### src/rtl/colproc_pipe.sv
// rtl/colproc_pipe.sv - delay-aligned colour-reduction pipeline for the ZBT write path
//
// Delays a packed multi-pixel word and its write address by DELAY cycles in a
// circular buffer. It then clears a configurable number of LSBs per colour
// channel and registers the result, with a valid strobe.
//
// Ports:
//   clk            system clock
//   reset          synchronous, active-high
//   pix_in         packed pixels, pixel k at [(k+1)*3*CH_BITS-1 : k*3*CH_BITS], {R,G,B}
//   pix_in_valid   pix_in / write_addr qualify this cycle
//   write_addr     destination address paired with pix_in
//   switch_vals    requested number of LSBs to clear
//   switch_sels    target channel: 00 R, 01 G, 10 B, 11 all
//   change         debounced button level; its rising edge commits the switches
//   pix_out        truncated pixels
//   pix_out_addr   address aligned with pix_out
//   pix_out_valid  pix_out / pix_out_addr qualify this cycle

module colproc_pipe #(
  parameter int PIX_PER_WORD = 2,
  parameter int CH_BITS      = 6,
  parameter int ADDR_W       = 19,
  parameter int DELAY        = 80
) (
  input  logic                                clk,
  input  logic                                reset,
  input  logic [PIX_PER_WORD*3*CH_BITS-1:0]   pix_in,
  input  logic                                pix_in_valid,
  input  logic [ADDR_W-1:0]                   write_addr,
  input  logic [2:0]                          switch_vals,
  input  logic [1:0]                          switch_sels,
  input  logic                                change,
  output logic [PIX_PER_WORD*3*CH_BITS-1:0]   pix_out,
  output logic [ADDR_W-1:0]                   pix_out_addr,
  output logic                                pix_out_valid
);

  localparam int W  = PIX_PER_WORD * 3 * CH_BITS;
  localparam int E  = 1 + ADDR_W + W;
  localparam int PW = (DELAY > 1) ? $clog2(DELAY) : 1;
  localparam int FW = $clog2(DELAY + 1);

  // Largest shift a 3-bit register can hold that is still meaningful.
  localparam logic [2:0] SH_MAX = (CH_BITS > 7) ? 3'd7 : 3'(CH_BITS);

  // ---------------------------------------------------------------------
  // Delay buffer: read-before-write at wptr gives exactly DELAY cycles.
  // ---------------------------------------------------------------------
  logic [E-1:0]  mem [DELAY];
  logic [PW-1:0] wptr;
  logic [FW-1:0] fill;
  logic [E-1:0]  rd_entry;
  logic          rd_valid;
  logic [ADDR_W-1:0] rd_addr;
  logic [W-1:0]  rd_word;

  assign rd_entry = mem[wptr];
  // Until every slot has been written once, the RAM holds stale data.
  assign rd_valid = rd_entry[E-1] & (fill == FW'(DELAY));
  assign rd_addr  = rd_entry[W +: ADDR_W];
  assign rd_word  = rd_entry[W-1:0];

  // The RAM array is deliberately not reset; the fill gate hides its contents.
  always_ff @(posedge clk) begin
    mem[wptr] <= {pix_in_valid, write_addr, pix_in};
  end

  always_ff @(posedge clk) begin
    if (reset) begin
      wptr <= '0;
      fill <= '0;
    end else begin
      if (wptr == PW'(DELAY - 1)) wptr <= '0;
      else                        wptr <= wptr + PW'(1);
      if (fill != FW'(DELAY))     fill <= fill + FW'(1);
    end
  end

  // ---------------------------------------------------------------------
  // Shift configuration, committed on a rising edge of change.
  // ---------------------------------------------------------------------
  logic       change_q;
  logic       commit;
  logic [2:0] sh_new;
  logic [2:0] r_sh, g_sh, b_sh;

  // change_q tracks change even in reset, so a button held across reset
  // release is not seen as an edge.
  always_ff @(posedge clk) begin
    change_q <= change;
  end

  assign commit = change & ~change_q & ~reset;
  assign sh_new = (switch_vals > SH_MAX) ? SH_MAX : switch_vals;

  always_ff @(posedge clk) begin
    if (reset) begin
      r_sh <= '0;
      g_sh <= '0;
      b_sh <= '0;
    end else if (commit) begin
      if (switch_sels == 2'b00 || switch_sels == 2'b11) r_sh <= sh_new;
      if (switch_sels == 2'b01 || switch_sels == 2'b11) g_sh <= sh_new;
      if (switch_sels == 2'b10 || switch_sels == 2'b11) b_sh <= sh_new;
    end
  end

  // ---------------------------------------------------------------------
  // Quantise stage: one whole-word mask built from the current shifts.
  // ---------------------------------------------------------------------
  function automatic logic [CH_BITS-1:0] ch_mask(input logic [2:0] sh);
    logic [CH_BITS-1:0] m;
    m = '0;
    for (int i = 0; i < CH_BITS; i++) begin
      m[i] = (i >= int'(sh));
    end
    return m;
  endfunction

  logic [CH_BITS-1:0] r_m, g_m, b_m;
  logic [W-1:0]       word_mask;
  logic [W-1:0]       q_word;

  assign r_m = ch_mask(r_sh);
  assign g_m = ch_mask(g_sh);
  assign b_m = ch_mask(b_sh);

  always_comb begin
    word_mask = '0;
    for (int k = 0; k < PIX_PER_WORD; k++) begin
      word_mask[k*3*CH_BITS             +: CH_BITS] = b_m;
      word_mask[k*3*CH_BITS + CH_BITS   +: CH_BITS] = g_m;
      word_mask[k*3*CH_BITS + 2*CH_BITS +: CH_BITS] = r_m;
    end
  end

  assign q_word = rd_word & word_mask;

  always_ff @(posedge clk) begin
    if (reset) begin
      pix_out       <= '0;
      pix_out_addr  <= '0;
      pix_out_valid <= 1'b0;
    end else begin
      pix_out       <= q_word;
      pix_out_addr  <= rd_addr;
      pix_out_valid <= rd_valid;
    end
  end

endmodule
### config.mk
export PLATFORM = asap7
export DESIGN_NAME = colproc_pipe
export DESIGN_NICKNAME = d
export VERILOG_FILES = /design/src/rtl/colproc_pipe.sv
export SDC_FILE = /design/constraint.sdc
export NUM_CORES = 2
export LEC_CHECK = 0
export BUFFER_PORTS_ARGS = -buffer_cell BUFx2_ASAP7_75t_R
export CORE_UTILIZATION = 57
export CORNER = BC
export DETAILED_ROUTE_END_ITERATION = 12
export GPL_TIMING_DRIVEN = 1
export HOLD_SLACK_MARGIN = 3.0
export PLACE_DENSITY_LB_ADDON = 0.12
export SYNTH_ARGS = -nofsm -noshare
export SYNTH_HDL_FRONTEND = slang
export SYNTH_MEMORY_MAX_BITS = 65536
export SYNTH_SLANG_ARGS = --single-unit
### constraint.sdc
# times in ps, capacitances in fF
create_clock -name clk -period 350 [get_ports clk]
set_clock_uncertainty 10 [all_clocks]
set_input_delay 70 -clock clk [delete_from_list [all_inputs] [get_ports clk]]
set_output_delay 70 -clock clk [all_outputs]
set_load 0.5 [all_outputs]
; Yosys cells after proc, flatten, opt, wreduce, memory -nomap -nowiden
; Memory sizes are Yosys's and may differ from the RTL's. A register that Yosys moved wholly into a read port is not among the register bits.
; Cells that the tools add are included.
[word_totals]
input_bits = 64
ram_bits = 4480
memories = 1
ff_bits = 80
elab_cells = 53
[op_classes]
n_eq_ne = 6
n_reduce_logical = 8
bitwise = 6
n_addsub = 2
n_lt_le_gt_ge = 19
n_mux = 2
[mem_list]
columns = name, words, word_bits, rd, rd_clocked_by_memory_dff, wr, line
row1 = mem, 80, 56, 1, 1, 1, 50  ; logic [E-1:0] mem [DELAY];
[op_table]
columns = cell, count
row1 = $and 36x36->36, 1
row2 = $ge 1x3->1 const A, 6
row3 = $ge 2x3->1 const A, 6
row4 = $ge 3x3->1 const A, 6
row5 = $add 7x1->7 const B, 2
row6 = $eq 7x7->1 const B, 2
row7 = $mux 7, 1
row8 = $ne 7x7->1 const B, 1
row9 = $reduce_and 2->1, 3
row10 = $eq 2x2->1 const B, 2
row11 = $and 1x1->1, 3
row12 = $gt 3x3->1 const B, 1
row13 = $logic_or 1x1->1, 3
row14 = $mux 3, 1
row15 = $eq 2x1->1 const B, 1
row16 = $logic_not 2->1, 1
row17 = $not 1->1, 2
row18 = $reduce_or 2->1, 1

; Logic depth before layout (Yosys ltp)
[logic_depth]
depth_word = 4
mapped_depth = 12
mapped_depth_nobuf = 7

; Least setup slack after synthesis
; No wires, ideal clock.
[synth_path]
path_kind = input port to flip-flop
start = input reset
end = register pix_out[12]
slack_ps = 93.8
arrival_ps = 232.0
setup_time_ps = 14.2
stages = 8
cell_sequence = BUFx2 INVx1 AND2x2 BUFx2 AND3x1 INVx1 OR4x1 NAND3x1
[synth_rtl]
columns = element, line
row1 = "start, declared", 27  ; input logic reset,
row2 = "end signal, assigned", 146  ; pix_out <= q_word;
row3 = "end, declared", 34  ; output logic [PIX_PER_WORD*3*CH_BITS-1:0] pix_out,

==> results.yml <==
timing:
  worst_slew_pin_slew_ps: 212
  grt_setup_unrepaired: "true"
  finalWorstSetupSlack_ps: -12.9
  max-slew-margin-rel: 0.337
  setup_violations: 12
  fmax_mhz: 2760
  hold_viol_final: 0
  final.min_clock_period_ps: 363
  drv_slew: 0
  post-route-period-util: 1.04
critical_path:
  cp_num_buf_inv: 3
  required_ps: 439
  cp_top_family: "compound AO/OA/AOI/OAI gates"
  path_max_fanout: 48
  r2r-end: "pix_out[9]$_SDFF_PP0_"
  r2r_slack_ps: -13
  cp-end-kind: "flip-flop"
  cp_slowest_stage_delay_ps: 51
  crit_chain: "BUFx6f -> INVx11 -> BUFx6f -> OR3x1 -> OA211x2 -> OA21x2 -> OA22x2 -> AO21x2 -> NAND3x1"
  critPathLaunchType: "flip-flop"
  r2r_cells: 9
  r2r-start: "wptr[1]$_SDFF_PP0_"
  path_common_cell: "BUFx6f"
  criticalPathCategory: "flip-flop to flip-flop"
  worst_path_max_delay_cell: "DFFHQNx3"
  critPathArrivalTime_ps: 452
routing:
  postRouteAntennaNets: 0
  wl_um: 87600
  drt-pass1-iter-count: 8
  viasPerCell: 9.10
  drc_errors: 0
  drt_iter0_markers: 5559
  via_count: 211000
  detail_route.wl_per_cell_um: 3.79
worst_hold_path:
  worst_hold_path.num_cells: 3
  hold_class: "primary input to flip-flop"
  min-delay-start: "pix_in[10]"
  min_to: "mem[66][10]$_DFFE_PP_"
outcome:
  status: "complete, but fails checks"
  violations: "negative setup slack"
power_and_ir_drop:
  finalPower_mw: 44.0
  leakage_nw: 2260
  ir_worst_vdd_v: 0.00776
  p_seq_frac: 0.479
  p_comb_frac: 0.107
  p_per_area_nw_per_um2: 14100
  swShare: 0.232
  switchingPower_mw: 10.2
  p_int_mw: 33.8
  clock_power_share: 0.414
synthesis:
  synth_top_area_share: 0.452
  ys_types: 45
  synth_area_leaders: "DFFHQNx1 45%, AO21x1 16%, NOR2x1 14%"
  synth_top_area_cell: "DFFHQNx1"
  ys_top_cells_by_count: "5239 x AO21x1, 4609 x NOR2x1, 4560 x DFFHQNx1, 2003 x BUFx2, 1183 x OA21x2"
  syn_area_sq_um: 2940
  synth-xor-area-share: 0.000327
  synthCells: 22500
  synth_comb_area_leader: "compound AO/OA/AOI/OAI gates"
  synth_most_common_cell: "AO21x1"
  ys.flop_type: "DFFHQNx1"
  yosys_register_bits: 4560
  synth_async_sr_flop_share: 0
  synth-seq-area-share: 0.452
  synthSimpleGateAreaFrac: 0.200
  synthAdderAreaFrac: 0
  synth_warnings: 1
  syn_area_per_cell_sq_um: 0.131
  synth_nets: 22500
  synth-compound-area-share: 0.277
placed_design:
  dp_slack_ps: -6.87
  place_area_sq_um: 2960
  port_buffers: 119
  routabilityCongestion: 0.618
  hpwlAfterDp_um: 58700
cells_and_area:
  fin_nets: 22200
  area_growth_syn_to_layout_pct: 6.06
  n_fill_cell: 26100
  antenna_cells: 0
  fin_area_sq_um: 3120
  final_core_util: 0.607
  drive_gt1_frac: 0.247
clock_tree:
  cts_buffers: 228
  cts_buffer_depth: 4
  cts-root-buf: "BUFx16f"
  cts_tree: "built"
  clk_pin_slew_worst_paths_ps: 16
  clock-sinks: 4560
  h-tree-depth: 4
  clkLatencyLatePin_ps: 119
grt:
  grt_max_degree: 55
  grt_pass1_vias: 174000
  grt-ovfl-total: 0
  globalRouteTotalUtil: 0.185
  grt_first_pass_wirelength_um: 120000
die:
  start_util: 0.572
  io_pins: 120
  die_area_sq_um: 5450
  die_x_um: 73.8
  fp-row-count: 265
  core_sq_um: 5130
  fp.dieH_um: 73.8
job:
  maxCapViolations: 0
## per-layer routing
metal | wire length [um] | vias up | GRT usage
M6 | 31 | 3 | 0
M5 | 1930 | 33 | 0.0255
M4 | 14200 | 1137 | 0.0724
M7 | 3 | - | 0
M2 | 30300 | 118000 | 0.434
M1 | - | 75100 | -
M3 | 41200 | 16100 | 0.370
## layout make-up
type	instances	area (sq um)	share of cell area
Clock buffer	371	127	0.0409
Inverter	699	30.9	0.00990
Clock inverter	51	5.83	0.00187
Timing Repair Buffer	1796	189	0.0607
Tap cell	797	23.2	0.00746
Multi-Input combinational cell	14900	1410	0.453
Sequential cell	4560	1330	0.427
## cell usage in the layout, fill, tap and decap left out, types with 5 or more instances in the layout
cell,count
INVx1,694
OR4x1,145
AND2x4,20
AO222x2,55
NAND2x1,550
BUFx3,884
INVx5,17
AND4x2,24
BUFx16f,17
DFFHQNx1,4556
AND3x4,44
NAND2x2,10
BUFx24,251
AND2x2,819
NAND3x1,7
OR3x1,283
AND3x1,76
AO22x1,55
AND4x1,13
OA211x2,707
OA222x2,250
BUFx6f,547
BUFx12,44
OA33x2,13
OR2x2,85
BUFx4f,48
OA21x2,1183
OAI22x1,114
NOR2x1,4606
AO32x1,13
OA22x2,51
AO221x1,139
INVx3,31
AO21x1,5237
BUFx2,369
AO31x2,8
OAI21x1,267
AO211x2,5
AOI21x1,62
BUFx12f,5
## cell families after synthesis
group	Yosys count
XOR/XNOR	6
AO/OA/AOI/OAI	8172
buffers and inverters	3025
flip-flops	4560
AND/OR/NAND/NOR	6693
## through the flow
step | setup TNS (ps) | hold WS (ps) | std cells
after floorplan | 0 | 35.4 | 22500
after global placement | -27.4 | 36.8 | 22500
after detailed placement | -31.8 | 37.4 | 22500
after CTS | 0 | 3.06 | 23100
after global routing | -70.8 | 14.5 | 23100
final | -45.1 | 17.4 | 23100
## timing repair
action	in CTS	in global routing
cloned	0	1
gates resized for setup	0	21
endpoints found under the setup margin	13	36
hold buffers	225	0
setup buffers	3	12
pin swaps	0	9
endpoints found under the hold margin	2039	0
## registers in the layout, indices dropped and copies added (netlist names)
register       count
pix_out           36
g_sh               3
mem             4480
pix_out_addr      19
pix_out_valid      1
change_q           1
r_sh               3
wptr               7
b_sh               3
fill               7
## worst reg2reg max path, stage by stage, from the launching register on
cell and delay [ps]:
DFFHQNx3 51, BUFx6f 18, INVx11 13, BUFx6f 59, OR3x1 89, OA211x2 26
OA21x2 13, OA22x2 21, AO21x2 25, NAND3x1 20
## worst max-delay path by stage
| stage | slack (ps) | from | end | cells past startpoint |
|---|---|---|---|---|
| floorplan | 94 | reset | pix_out[12]$_SDFF_PP0_ | 8 |
| finish | -13 | wptr[1]$_SDFF_PP0_ | pix_out[9]$_SDFF_PP0_ | 9 |
| global placement | -8 | wptr[1]$_SDFF_PP0_ | pix_out_addr[2]$_SDFF_PP0_ | 9 |
| detailed placement | -7 | wptr[1]$_SDFF_PP0_ | pix_out_addr[2]$_SDFF_PP0_ | 9 |
| global route | -13 | wptr[1]$_SDFF_PP0_ | pix_out[9]$_SDFF_PP0_ | 9 |
| CTS | 6 | wptr[3]$_SDFF_PP0_ | pix_out_addr[17]$_SDFF_PP0_ | 9 |
## power groups by stage
stage               clock network, mW  registers [mW]  logic [mW]
floorplan                           0            21.7        3.73
global placement                    0            21.8        4.52
detailed placement                  0            21.7        4.54
finish                           18.2            21.1        4.72
global route                     18.7            21.1        4.84
CTS                              18.2            21.1        4.64
Power figures use the tool's default switching activity.
